<file path="config.mk">
export PLATFORM = asap7
export DESIGN_NAME = inst_rom_ctrl
export DESIGN_NICKNAME = d
export VERILOG_FILES = /design/src/rtl/inst_rom_ctrl.sv
export SDC_FILE = /design/constraint.sdc
export NUM_CORES = 2
export LEC_CHECK = 0
export CAP_MARGIN = 20
export CORE_ASPECT_RATIO = 2
export CORE_MARGIN = 1
export CORE_UTILIZATION = 60
export CORNER = BC
export DETAILED_ROUTE_END_ITERATION = 12
export DONT_BUFFER_PORTS = 1
export PLACE_DENSITY_LB_ADDON = 0.08
export SLEW_MARGIN = 40
export SYNTH_ARGS = -nofsm -noshare
export SYNTH_HDL_FRONTEND = slang
export SYNTH_SLANG_ARGS = --single-unit
</file>
<file path="constraint.sdc">
# times in ps, capacitances in fF
create_clock -name clk_i -period 560 [get_ports clk_i]
set_input_delay 84 -clock clk_i [delete_from_list [all_inputs] [get_ports clk_i]]
set_output_delay 84 -clock clk_i [all_outputs]
set_load 2 [all_outputs]
</file>
<file path="src/rtl/inst_rom_ctrl.sv">
// Instruction store with a boot-load stream port and a wait-stated fetch handshake.
// Fetches at or beyond the loaded image return NOP_WORD and raise addr_err_o.
//
//   state   | meaning
//   --------+-----------------------------------------------------------
//   S_IDLE  | accepting fetches; load_mode_i starts a new image
//   S_LOAD  | streaming load words into the store until load_mode_i falls
//   S_WAIT  | fetch accepted, counting down wait states
//   S_RESP  | one-cycle instr_valid_o pulse with the fetched word
module inst_rom_ctrl #(
   parameter int                    DATA_WIDTH  = 8,
   parameter int                    ADDR_WIDTH  = 8,
   parameter int                    DEPTH       = 256,
   parameter int                    WAIT_STATES = 1,
   parameter logic [DATA_WIDTH-1:0] NOP_WORD    = '0
) (
   input  logic                  clk_i,
   input  logic                  rst_n_i,
   input  logic                  load_mode_i,
   input  logic                  load_valid_i,
   input  logic [DATA_WIDTH-1:0] load_data_i,
   output logic                  load_ready_o,
   output logic [ADDR_WIDTH:0]   load_count_o,
   input  logic                  fetch_req_i,
   input  logic [ADDR_WIDTH-1:0] fetch_addr_i,
   output logic                  fetch_ready_o,
   output logic                  instr_valid_o,
   output logic [DATA_WIDTH-1:0] instructor_o,
   output logic                  addr_err_o
);

   localparam logic [1:0] S_IDLE = 2'd0;
   localparam logic [1:0] S_LOAD = 2'd1;
   localparam logic [1:0] S_WAIT = 2'd2;
   localparam logic [1:0] S_RESP = 2'd3;

   localparam int              CW      = ADDR_WIDTH + 1;
   localparam logic [CW-1:0]   DEPTH_C = CW'(DEPTH);
   localparam logic [3:0]      WS_C    = 4'(WAIT_STATES);

   logic [1:0]            state_q, state_d;
   logic [3:0]            cnt_q, cnt_d;
   logic [ADDR_WIDTH-1:0] addr_q, addr_d;
   logic [CW-1:0]         count_q, count_d;
   logic [DATA_WIDTH-1:0] instr_q, instr_d;
   logic                  err_q, err_d;
   logic [DATA_WIDTH-1:0] mem_q [DEPTH];

   logic                  wr_en;
   logic                  rd_err;
   logic [DATA_WIDTH-1:0] rd_word;

   // load_count doubles as the write pointer; it never passes DEPTH, so no wrap
   assign wr_en   = (state_q == S_LOAD) && load_valid_i && (count_q < DEPTH_C);
   assign rd_err  = ({1'b0, addr_q} >= count_q) || ({1'b0, addr_q} >= DEPTH_C);
   assign rd_word = rd_err ? NOP_WORD : mem_q[addr_q];

   always_comb begin
      state_d = state_q;
      cnt_d   = cnt_q;
      addr_d  = addr_q;
      count_d = count_q;
      instr_d = instr_q;
      err_d   = err_q;
      case (state_q)
         S_IDLE: begin
            if (load_mode_i) begin
               state_d = S_LOAD;
               count_d = '0;
            end else if (fetch_req_i) begin
               state_d = S_WAIT;
               addr_d  = fetch_addr_i;
               cnt_d   = WS_C;
            end
         end
         S_LOAD: begin
            if (wr_en) count_d = count_q + 1'b1;
            if (!load_mode_i) state_d = S_IDLE;
         end
         S_WAIT: begin
            if (cnt_q == 4'd0) begin
               state_d = S_RESP;
               instr_d = rd_word;
               err_d   = rd_err;
            end else begin
               cnt_d = cnt_q - 4'd1;
            end
         end
         S_RESP:  state_d = S_IDLE;
         default: state_d = S_IDLE;
      endcase
   end

   always_ff @(posedge clk_i or negedge rst_n_i) begin
      if (!rst_n_i) begin
         state_q <= S_IDLE;
         cnt_q   <= '0;
         addr_q  <= '0;
         count_q <= '0;
         instr_q <= '0;
         err_q   <= 1'b0;
      end else begin
         state_q <= state_d;
         cnt_q   <= cnt_d;
         addr_q  <= addr_d;
         count_q <= count_d;
         instr_q <= instr_d;
         err_q   <= err_d;
      end
   end

   always_ff @(posedge clk_i or negedge rst_n_i) begin
      if (!rst_n_i) begin
         for (int i = 0; i < DEPTH; i++) mem_q[i] <= '0;
      end else if (wr_en) begin
         mem_q[count_q[ADDR_WIDTH-1:0]] <= load_data_i;
      end
   end

   // state_q sits at S_IDLE during reset, so fetch_ready needs the reset gate
   assign fetch_ready_o = rst_n_i && (state_q == S_IDLE) && !load_mode_i;
   assign load_ready_o  = (state_q == S_LOAD) && (count_q < DEPTH_C);
   assign instr_valid_o = (state_q == S_RESP);
   assign instructor_o  = instr_q;
   assign addr_err_o    = err_q;
   assign load_count_o  = count_q;

endmodule

</file>
<file path="asap7_excerpts/config.mk">
# From asap7/config.mk (excerpt)
# The design's config.mk overrides what is set with ?=.
export DONT_USE_CELLS          = *x1p*_ASAP7* *xp*_ASAP7*
export DONT_USE_CELLS          += SDF* ICG*
export MIN_ROUTING_LAYER       ?= M2
export MIN_CLK_ROUTING_LAYER   ?= M4
export MAX_ROUTING_LAYER       ?= M7
</file>
<file path="asap7_excerpts/tech.lef">
# From asap7/lef/asap7_tech_1x_201209.lef (excerpt)
LAYER M1
  TYPE ROUTING ;
  DIRECTION VERTICAL ;
  PITCH 0.036 ;
  WIDTH 0.018 ;
END M1
LAYER M2
  TYPE ROUTING ;
  DIRECTION HORIZONTAL ;
  WIDTH 0.018 ;
  PITCH 0.045 0.036 ;
END M2
LAYER M3
  TYPE ROUTING ;
  DIRECTION VERTICAL ;
  PITCH 0.036 ;
  WIDTH 0.018 ;
END M3
LAYER M4
  TYPE ROUTING ;
  DIRECTION HORIZONTAL ;
  PITCH 0.048 ;
  WIDTH 0.024 ;
END M4
LAYER M5
  TYPE ROUTING ;
  DIRECTION VERTICAL ;
  PITCH 0.048 ;
  WIDTH 0.024 ;
END M5
LAYER M6
  TYPE ROUTING ;
  DIRECTION HORIZONTAL ;
  PITCH 0.064 ;
  WIDTH 0.032 ;
END M6
LAYER M7
  TYPE ROUTING ;
  DIRECTION VERTICAL ;
  PITCH 0.064 ;
  WIDTH 0.032 ;
  TYPE ROUTING ;
  DIRECTION VERTICAL ;
END M7
# From asap7/lef/asap7sc7p5t_28_R_1x_220121a.lef (excerpt)
SITE asap7sc7p5t
  CLASS CORE ;
  SIZE 0.054 BY 0.270 ;
END asap7sc7p5t
</file>
<file path="asap7_excerpts/setRC.tcl">
# From asap7/setRC.tcl (excerpt)
# kohm/um and fF/um, for estimates until the routed wires are extracted.
set_layer_rc -layer M2 -resistance 4.62311E-02 -capacitance 1.84542E-01
set_layer_rc -layer M3 -resistance 3.63251E-02 -capacitance 1.53955E-01
set_layer_rc -layer M4 -resistance 2.03083E-02 -capacitance 1.89434E-01
set_layer_rc -layer M5 -resistance 1.93005E-02 -capacitance 1.71593E-01
set_layer_rc -layer M6 -resistance 1.18619E-02 -capacitance 1.76146E-01
set_layer_rc -layer M7 -resistance 1.25311E-02 -capacitance 1.47030E-01
set_wire_rc -signal -resistance 3.23151E-02 -capacitance 1.73323E-01
set_wire_rc -clock -resistance 5.13971E-02 -capacitance 1.44549E-01
</file>
<file path="asap7_excerpts/cells.lib">
/* An excerpt, not the whole library; the values are those that the flow read. Cells: for some kinds
   of gate, the type with the most total area after synthesis. Some cells of the worst setup path
   after layout are included. Delay tables are given for some arcs of that path, cut to the rows and
   columns near its slews and loads. Of an arc's conditions, only those that set its delay on the
   path are kept. The other tables are samples, cut to their first index points. All files have the
   units and conditions of the first. Everything else is left out. */
/* asap7/lib/NLDM/asap7sc7p5t_AO_RVT_FF_nldm_211120.lib.gz */
library (asap7sc7p5t_AO_RVT_FF_nldm_211120) {
  delay_model : table_lookup;
  capacitive_load_unit (1,ff);
  leakage_power_unit : "1pW";
  time_unit : "1ps";
  voltage_unit : "1V";
  input_threshold_pct_fall : 50;
  input_threshold_pct_rise : 50;
  nom_temperature : 0;
  nom_voltage : 0.77;
  output_threshold_pct_fall : 50;
  output_threshold_pct_rise : 50;
  slew_lower_threshold_pct_fall : 10;
  slew_lower_threshold_pct_rise : 10;
  slew_upper_threshold_pct_fall : 90;
  slew_upper_threshold_pct_rise : 90;
  operating_conditions (PVT_0P77V_0C) {
    process : 1;
    temperature : 0;
    voltage : 0.77;
  }
  lu_table_template (delay_template_7x7_x1) {
    variable_1 : input_net_transition;
    variable_2 : total_output_net_capacitance;
  }
  cell (AO21x1_ASAP7_75t_R) {
    area : 0.08748;
    leakage_power () {
      value : 82.0151;
    }
    pin (Y) {
      direction : output;
      function : "(A1 * A2) + (B)";
    }
    pin (A1) {
      direction : input;
      capacitance : 0.620008;
    }
    pin (A2) {
      direction : input;
      capacitance : 0.634173;
    }
    pin (B) {
      direction : input;
      capacitance : 0.634463;
    }
  }
  cell (AO32x1_ASAP7_75t_R) {
    area : 0.11664;
    pin (Y) {
      direction : output;
      function : "(A1 * A2 * A3) + (B1 * B2)";
      timing () {
        related_pin : "A3";
        timing_sense : positive_unate;
        timing_type : combinational;
        when : "(A1 * A2 * B1 * !B2)";
        cell_fall (delay_template_7x7_x1) {
          index_1 ("10, 20, 40");
          index_2 ("0.72, 1.44");
          values ( \
            "22.9858, 25.4616", \
            "25.3954, 27.8719", \
            "29.5732, 32.0633" \
          );
        }
      }
    }
    pin (A1) {
      direction : input;
      capacitance : 0.555933;
    }
    pin (A2) {
      direction : input;
      capacitance : 0.469737;
    }
    pin (A3) {
      direction : input;
      capacitance : 0.517448;
    }
    pin (B1) {
      direction : input;
      capacitance : 0.485909;
    }
    pin (B2) {
      direction : input;
      capacitance : 0.443089;
    }
  }
}
/* asap7/lib/NLDM/asap7sc7p5t_INVBUF_RVT_FF_nldm_220122.lib.gz */
library (asap7sc7p5t_INVBUF_RVT_FF_nldm_211120) {
  lu_table_template (delay_template_7x7_x1) {
    variable_1 : input_net_transition;
    variable_2 : total_output_net_capacitance;
  }
  cell (BUFx6f_ASAP7_75t_R) {
    area : 0.1458;
    pin (Y) {
      direction : output;
      function : "A";
      timing () {
        related_pin : "A";
        timing_sense : positive_unate;
        timing_type : combinational;
        cell_fall (delay_template_7x7_x1) {
          index_1 ("10, 20, 40, 80, 160, 320");
          index_2 ("46.08, 92.16, 184.32");
          values ( \
            "31.841, 50.0699, 86.4332", \
            "34.9128, 53.1437, 89.5148", \
            "39.6808, 57.9089, 94.2168", \
            "46.4456, 64.7215, 101.006", \
            "55.8543, 74.0139, 110.301", \
            "69.7688, 87.9994, 124.265" \
          );
        }
      }
    }
    pin (A) {
      direction : input;
      capacitance : 1.33316;
    }
  }
}
/* asap7/lib/NLDM/asap7sc7p5t_OA_RVT_FF_nldm_211120.lib.gz */
library (asap7sc7p5t_OA_RVT_FF_nldm_211120) {
  lu_table_template (delay_template_7x7_x1) {
    variable_1 : input_net_transition;
    variable_2 : total_output_net_capacitance;
  }
  cell (OA21x2_ASAP7_75t_R) {
    area : 0.10206;
    leakage_power () {
      value : 118.393;
    }
    pin (Y) {
      direction : output;
      function : "(A1 * B) + (A2 * B)";
      timing () {
        related_pin : "A2";
        timing_sense : positive_unate;
        timing_type : combinational;
        cell_fall (delay_template_7x7_x1) {
          index_1 ("10, 20, 40");
          index_2 ("1.44, 2.88");
          values ( \
            "18.2879, 20.7219", \
            "21.2878, 23.7336", \
            "25.9783, 28.526" \
          );
        }
      }
    }
    pin (A1) {
      direction : input;
      capacitance : 0.618357;
    }
    pin (A2) {
      direction : input;
      capacitance : 0.64849;
    }
    pin (B) {
      direction : input;
      capacitance : 0.636321;
    }
  }
  cell (OA33x2_ASAP7_75t_R) {
    area : 0.1458;
    pin (Y) {
      direction : output;
      function : "(A1 * B1) + (A1 * B2) + (A1 * B3) + (A2 * B1) + (A2 * B2) + (A2 * B3) + (A3 * B1) + (A3 * B2) + (A3 * B3)";
      timing () {
        related_pin : "A2";
        timing_sense : positive_unate;
        timing_type : combinational;
        when : "(!A1 * !A3 * B1 * B2 * B3)";
        cell_fall (delay_template_7x7_x1) {
          index_1 ("20, 40, 80");
          index_2 ("1.44, 2.88");
          values ( \
            "32.372, 35.4243", \
            "37.0198, 40.0779", \
            "44.5784, 47.7538" \
          );
        }
      }
    }
    pin (A1) {
      direction : input;
      capacitance : 0.578531;
    }
    pin (A2) {
      direction : input;
      capacitance : 0.549407;
    }
    pin (A3) {
      direction : input;
      capacitance : 0.613542;
    }
    pin (B1) {
      direction : input;
      capacitance : 0.612837;
    }
    pin (B2) {
      direction : input;
      capacitance : 0.593412;
    }
    pin (B3) {
      direction : input;
      capacitance : 0.648884;
    }
  }
}
/* asap7/lib/NLDM/asap7sc7p5t_SIMPLE_RVT_FF_nldm_211120.lib.gz */
library (asap7sc7p5t_SIMPLE_RVT_FF_nldm_250407) {
  lu_table_template (delay_template_7x7) {
    variable_1 : input_net_transition;
    variable_2 : total_output_net_capacitance;
  }
  power_lut_template (power_template_7x7) {
    variable_1 : input_transition_time;
    variable_2 : total_output_net_capacitance;
  }
  cell (NAND2x1_ASAP7_75t_R) {
    area : 0.08748;
    cell_leakage_power : 73.0228;
    leakage_power () {
      value : 73.0228;
    }
    pin (Y) {
      direction : output;
      function : "(!A) + (!B)";
      internal_power () {
        related_pin : "B";
        rise_power (power_template_7x7) {
          index_1 ("5, 10");
          index_2 ("0.72, 1.44, 2.88");
          values ( \
            "0.258992, 0.283162, 0.305277", \
            "0.236216, 0.257186, 0.281577" \
          );
        }
      }
    }
    pin (A) {
      direction : input;
      capacitance : 1.07898;
    }
    pin (B) {
      direction : input;
      capacitance : 1.08055;
    }
  }
  cell (OR3x1_ASAP7_75t_R) {
    area : 0.08748;
    pin (Y) {
      direction : output;
      function : "(A) + (B) + (C)";
      timing () {
        related_pin : "C";
        timing_sense : positive_unate;
        timing_type : combinational;
        cell_fall (delay_template_7x7) {
          index_1 ("5, 10, 20");
          index_2 ("1.44, 2.88, 5.76");
          values ( \
            "22.3152, 26.5745, 33.9556", \
            "23.1986, 27.4568, 34.8433", \
            "24.8895, 29.1497, 36.5426" \
          );
        }
      }
    }
    pin (A) {
      direction : input;
      capacitance : 0.653695;
    }
    pin (B) {
      direction : input;
      capacitance : 0.613187;
    }
    pin (C) {
      direction : input;
      capacitance : 0.646268;
    }
  }
  cell (OR4x1_ASAP7_75t_R) {
    area : 0.10206;
    pin (Y) {
      direction : output;
      function : "(A) + (B) + (C) + (D)";
      timing () {
        related_pin : "B";
        timing_sense : positive_unate;
        timing_type : combinational;
        cell_fall (delay_template_7x7) {
          index_1 ("5, 10");
          index_2 ("0.72, 1.44, 2.88");
          values ( \
            "23.7375, 26.6206, 31.3224", \
            "24.6858, 27.5613, 32.2623" \
          );
        }
      }
    }
    pin (A) {
      direction : input;
      capacitance : 0.65693;
    }
    pin (B) {
      direction : input;
      capacitance : 0.613645;
    }
    pin (C) {
      direction : input;
      capacitance : 0.612334;
    }
    pin (D) {
      direction : input;
      capacitance : 0.630443;
    }
  }
}
/* asap7/lib/NLDM/asap7sc7p5t_SEQ_RVT_FF_nldm_220123.lib */
library (asap7sc7p5t_SEQ_RVT_FF_nldm_220123) {
  lu_table_template (delay_template_7x7) {
    variable_1 : input_net_transition;
    variable_2 : total_output_net_capacitance;
  }
  power_lut_template (passive_power_template_7x1) {
    variable_1 : input_transition_time;
  }
  cell (DFFASRHQNx1_ASAP7_75t_R) {
    area : 0.37908;
    leakage_power () {
      value : 190.671;
    }
    pin (QN) {
      direction : output;
      function : "IQN";
      timing () {
        related_pin : "CLK";
        timing_sense : non_unate;
        timing_type : rising_edge;
        cell_fall (delay_template_7x7) {
          index_1 ("10, 20");
          index_2 ("1.44, 2.88, 5.76");
          values ( \
            "41.9779, 48.2945, 57.9249", \
            "44.7739, 51.0991, 60.73" \
          );
        }
      }
    }
    pin (CLK) {
      direction : input;
      capacitance : 0.503152;
      internal_power () {
        when : "(!D * !RESETN * !SETN * !QN)";
        rise_power (passive_power_template_7x1) {
          index_1 ("5, 10");
          values ( \
            "0.3345, 0.32966" \
          );
        }
      }
    }
    pin (D) {
      direction : input;
      capacitance : 0.623429;
    }
    pin (RESETN) {
      direction : input;
      capacitance : 0.802909;
    }
    pin (SETN) {
      direction : input;
      capacitance : 1.16446;
    }
    ff (IQN,IQNN) {
      clear : "!SETN";
      clocked_on : "CLK";
      next_state : "!D";
      preset : "!RESETN";
    }
  }
}
</file>
The excerpt's cells in the synthesized netlist
Instances and area
  DFFASRHQNx1: count 2080, area 788.486 µm²
  NAND2x1: count 2316, area 202.604 µm²
  OA21x2: count 1638, area 167.174 µm²
  AO21x1: count 872, area 76.283 µm²
  OR4x1: count 72, area 7.348 µm²
  OA33x2: count 49, area 7.144 µm²
  OR3x1: count 47, area 4.112 µm²
  AO32x1: count 16, area 1.866 µm²
  BUFx6f: count 5, area 0.729 µm²
  types not in the excerpt (35): count 3898, area 356.131 µm²
  all cells: count 10993, area 1611.877 µm²

Slew, load and delay along the final worst setup path
With extracted wires. A load is pins plus wire; the timer also models wire resistance, so a delay can differ from the table's value at that load.
Launch
  kind: reg-to-reg
  clock arrival at the launching flip-flop: 100.0 ps
Arcs
  DFFASRHQNx1: arc CLK to QN, edges rise to fall, input wire delay 0.0 ps, input transition 15.8 ps, output load 4.24 fF, cell delay 54.3 ps, output arrival 154.3 ps
  BUFx6f: arc A to Y, edges fall to fall, input wire delay 0.3 ps, input transition 35.0 ps, output load 67.67 fF, cell delay 28.6 ps, output arrival 183.2 ps
  BUFx6f: arc A to Y, edges fall to fall, input wire delay 34.4 ps, input transition 125.3 ps, output load 106.88 fF, cell delay 56.1 ps, output arrival 273.7 ps
  OA211x2: arc B to Y, edges fall to fall, input wire delay 54.8 ps, input transition 192.5 ps, output load 0.81 fF, cell delay 68.8 ps, output arrival 397.3 ps
  OA21x2: arc A2 to Y, edges fall to fall, input wire delay 0.1 ps, input transition 14.8 ps, output load 0.76 fF, cell delay 18.6 ps, output arrival 415.9 ps
  OR4x1: arc B to Y, edges fall to fall, input wire delay 0.1 ps, input transition 8.9 ps, output load 0.67 fF, cell delay 24.3 ps, output arrival 440.2 ps
  OA211x2: arc B to Y, edges fall to fall, input wire delay 0.1 ps, input transition 10.5 ps, output load 5.54 fF, cell delay 32.8 ps, output arrival 473.1 ps
  OA33x2: arc A2 to Y, edges fall to fall, input wire delay 4.0 ps, input transition 27.6 ps, output load 0.70 fF, cell delay 32.6 ps, output arrival 509.6 ps
  OR3x1: arc C to Y, edges fall to fall, input wire delay 0.1 ps, input transition 11.1 ps, output load 2.61 fF, cell delay 26.5 ps, output arrival 536.2 ps
  AO32x1: arc A3 to Y, edges fall to fall, input wire delay 0.7 ps, input transition 19.9 ps, output load 1.14 fF, cell delay 26.8 ps, output arrival 563.8 ps
At the end point
  data arrival time: 563.9 ps
  data required time: 645.3 ps
  path slack: 81.5 ps

==> impl_metrics.csv <==
group,metric,value,unit
clock_network,cts_buffers,92,
logic_synthesis,synth.top_cell.area_share,48.92,%
final_layout,fillers,13530,
placement,gp_congestion,0.6294,
grt,grt_pass1_vias,99860,
grt,grt-ovfl-total,0,
timing,setup_viol,0,
timing,fmax,2090,MHz
logic_synthesis,async_reset_ff_share,100.0,%
route,vias,115900,
final_layout,multi_input_area,722.7,µm²
clock_network,cts_tree,"built",
logic_synthesis,yosysUniqueCellTypes,44,
logic_synthesis,synth_seq_cells,2080,
grt,grt_pass1_wl,65680,µm
power_and_ir_drop,powerDensity,9280,nW/µm²
logic_synthesis,ys_top_cells_by_count,"NAND2x1 (2316), DFFASRHQNx1 (2080), OA21x2 (1638)",
power_and_ir_drop,leakagePower,1039,nW
min_path,worst_hold_path_type,"in -> reg",
timing,clock_skew,16.91,ps
run_status,status,"finished, final reports clean",
route,dr.pass1.iters,5,
clock_network,cts_root_buffer,"BUFx16f",
timing,min_period,478.5,ps
critical_path,rrSetupSlack,81,ps
timing,rsz0062_at_grt,"false",
placement,port_buffers,0,
grt,grt_max_degree,130,
job,maxCapViolCount,0,
logic_synthesis,synth.most_common_cell,"NAND2x1",
timing,post-route-period-util,85.45,%
final_layout,final-seq-area,788.5,µm²
critical_path,cp_max_fo,104,
route,final_antenna_net_count,0,
critical_path,arrival,564,ps
critical_path,critPathKind,"reg -> reg",
route,routedWlPerCell,3.491,µm
critical_path,crit_path_end_kind,"flop",
final_layout,drive_gt1_share,28.26,%
timing,slew_headroom,7.625,%
die,core,2679,µm²
critical_path,cp_data_required_time,645,ps
timing,worstMarginPinSlew,295.6,ps
critical_path,path_cells,"BUFx6f -> BUFx6f -> OA211x2 -> OA21x2 -> OR4x1 -> OA211x2 -> OA33x2 -> OR3x1 -> AO32x1",
final_layout,nNetsFinal,12450,
final_layout,antennaDiodeCount,0,
power_and_ir_drop,power,16.22,mW
die,dieHeight,75.30,µm
clock_network,clkTransAtPathRegs,16,ps
logic_synthesis,yosysTopAreaCell,"DFFASRHQNx1",
logic_synthesis,netlist_area,1612,µm²
timing,finalSetupTns,0,ps
power_and_ir_drop,max-vdd-ir-drop,0.007613,V
clock_network,clock_latency,100,ps
timing,slew_violations,0,
clock_network,htreeDepth,3,
logic_synthesis,synthFlopType,"DFFASRHQNx1",
die,die_x,38.65,µm
route,drc,0,
logic_synthesis,synth_area_leaders,"DFFASRHQNx1 (49%), NAND2x1 (13%), OA21x2 (10%)",
grt,grtUsageTotal,18.47,%
route,totalWireLength,46030,µm
timing,hold_viol_final,0,
clock_network,post_cts_resized,0,
die,start_util,60.17,%
logic_synthesis,synthCells,10990,
logic_synthesis,yosysSeqAreaShare,48.92,%
critical_path,cp_slowest_cell,"OA211x2",
clock_network,clk_path_buf_depth,3,
logic_synthesis,syn_avg_cell_area,0.1466,µm²
die,pin_count,42,
die,dieArea,2910,µm²
critical_path,crit_path_start_kind,"flop",
clock_network,cts.sinks,2080,
route,viasPerCell,8.792,
logic_synthesis,yosysWarnings,1,
final_layout,synthToLayoutAreaGrowth,8.457,%
placement,dpl.hpwl,28860,µm
die,rows,271,
route,drt_iter0_markers,3490,
critical_path,cpPeakStageDelay,69,ps
flip-flops by register name (all words and copies together), names as in the netlist:
signal        cells
state_q           2
mem_q          2048
load_count_o      9
instructor_o      8
cnt_q             4
addr_err_o        1
addr_q            8
through the flow:
| stage | utilization (%) | setup WS (ps) | std cells | hold slack (ps) | cell area, µm² |
|---|---|---|---|---|---|
| CTS | 64.72 | 113.2 | 13140 | 0.008965 | 1734 |
| detailed placement | 62.62 | 128.5 | 12910 | 39.18 | 1677 |
| finish | 65.26 | 81.46 | 13190 | 12.49 | 1748 |
| floorplan | - | 260.4 | 13070 | 37.22 | 1703 |
| global route | 65.26 | 87.28 | 13190 | 3.252 | 1748 |
| global placement | 62.34 | 125.2 | 12890 | 38.65 | 1670 |
layout by cell type, fill, tap and decap left out, types with 85 or more instances in the layout:
cell type,Yosys,routed
AND2x2,308,308
AND3x1,483,480
AO21x1,872,872
AOI211x1,158,158
BUFx24,0,109
BUFx3,72,127
DFFASRHQNx1,2080,2080
INVx1,481,478
NAND2x1,2316,2316
NOR2x1,88,85
OA211x2,616,616
OA21x2,1638,1638
OAI21x1,145,145
OR2x2,332,332
TIEHIx1,1,2080
final timing paths:
kind                                                     to               startpoint  cells past startpoint
min in group asynchronous            mem_q[121]$_DFFE_PN0P_                  rst_n_i                      3
max in group asynchronous            mem_q[803]$_DFFE_PN0P_                  rst_n_i                      5
worst max-delay path            instructor_o[0]$_DFFE_PN0P_    addr_q[1]$_DFFE_PN0P_                      9
worst max register to register  instructor_o[0]$_DFFE_PN0P_    addr_q[1]$_DFFE_PN0P_                      9
worst min register to register      mem_q[1807]$_DFFE_PN0P_  mem_q[1807]$_DFFE_PN0P_                      1
worst min-delay path                mem_q[1661]$_DFFE_PN0P_           load_data_i[5]                      2
cell families (layout without fill, tap and decap cells):
logic type / count (synthesis) / count (layout) / share of synthesized area [%]
and+or+nand+nor: 3664 / 3664 / 19.98
xor gates and xnor gates: 1 / 1 / 0.009950
other: 1 / 2080 / 0.002714
DFF: 2080 / 2080 / 48.92
adders and majority gates: 1 / 1 / 0.008141
buffers and inverters: 1557 / 992 / 6.260
AOI/OAI and AO/OA: 3689 / 3689 / 24.82
report_power, final:
part | switching, mW | internal (mW) | leakage [nW] | total, mW
registers | 0.0973 | 4.54 | 257 | 4.64
clock network | 1.97 | 2.72 | 53.0 | 4.69
logic | 4.10 | 2.79 | 729 | 6.89
total | 6.17 | 10.1 | 1040 | 16.2
layer usage:
| metal | vias up | GRT usage (%) | wire, µm |
|---|---|---|---|
| M6 | 10 | 0.004290 | 29 |
| M7 | - | 0.2900 | 91 |
| M1 | 37970 | - | - |
| M2 | 66620 | 38.52 | 12460 |
| M4 | 885 | 4.050 | 6285 |
| M3 | 10410 | 41.75 | 25040 |
| M5 | 34 | 5.529 | 2119 |
timing repair:
action | 4_1_cts | 5_1_grt
hold buffers | 54 | 2
setup buffers | 0 | 0
hold endpoints to repair | 184 | 3
cell type report:
type | count | share of cell area [%]
Sequential cell | 2080 | 45.10
Clock buffer | 146 | 2.898
Timing Repair Buffer | 340 | 2.999
Tie cell | 2080 | 5.204
Multi-Input combinational cell | 7355 | 41.34
Inverter | 483 | 1.218
Clock inverter | 23 | 0.1093
Tap cell | 678 | 1.131
worst max-delay path: cells and delay by family (launching register included):
family / cells / cell delay (ps)
flip-flops: 1 / 54
AND/OR/NAND/NOR: 2 / 51
AO/OA/AOI/OAI: 5 / 180
buffers and inverters: 2 / 85
Note: power is estimated with default switching activity, not from simulation.
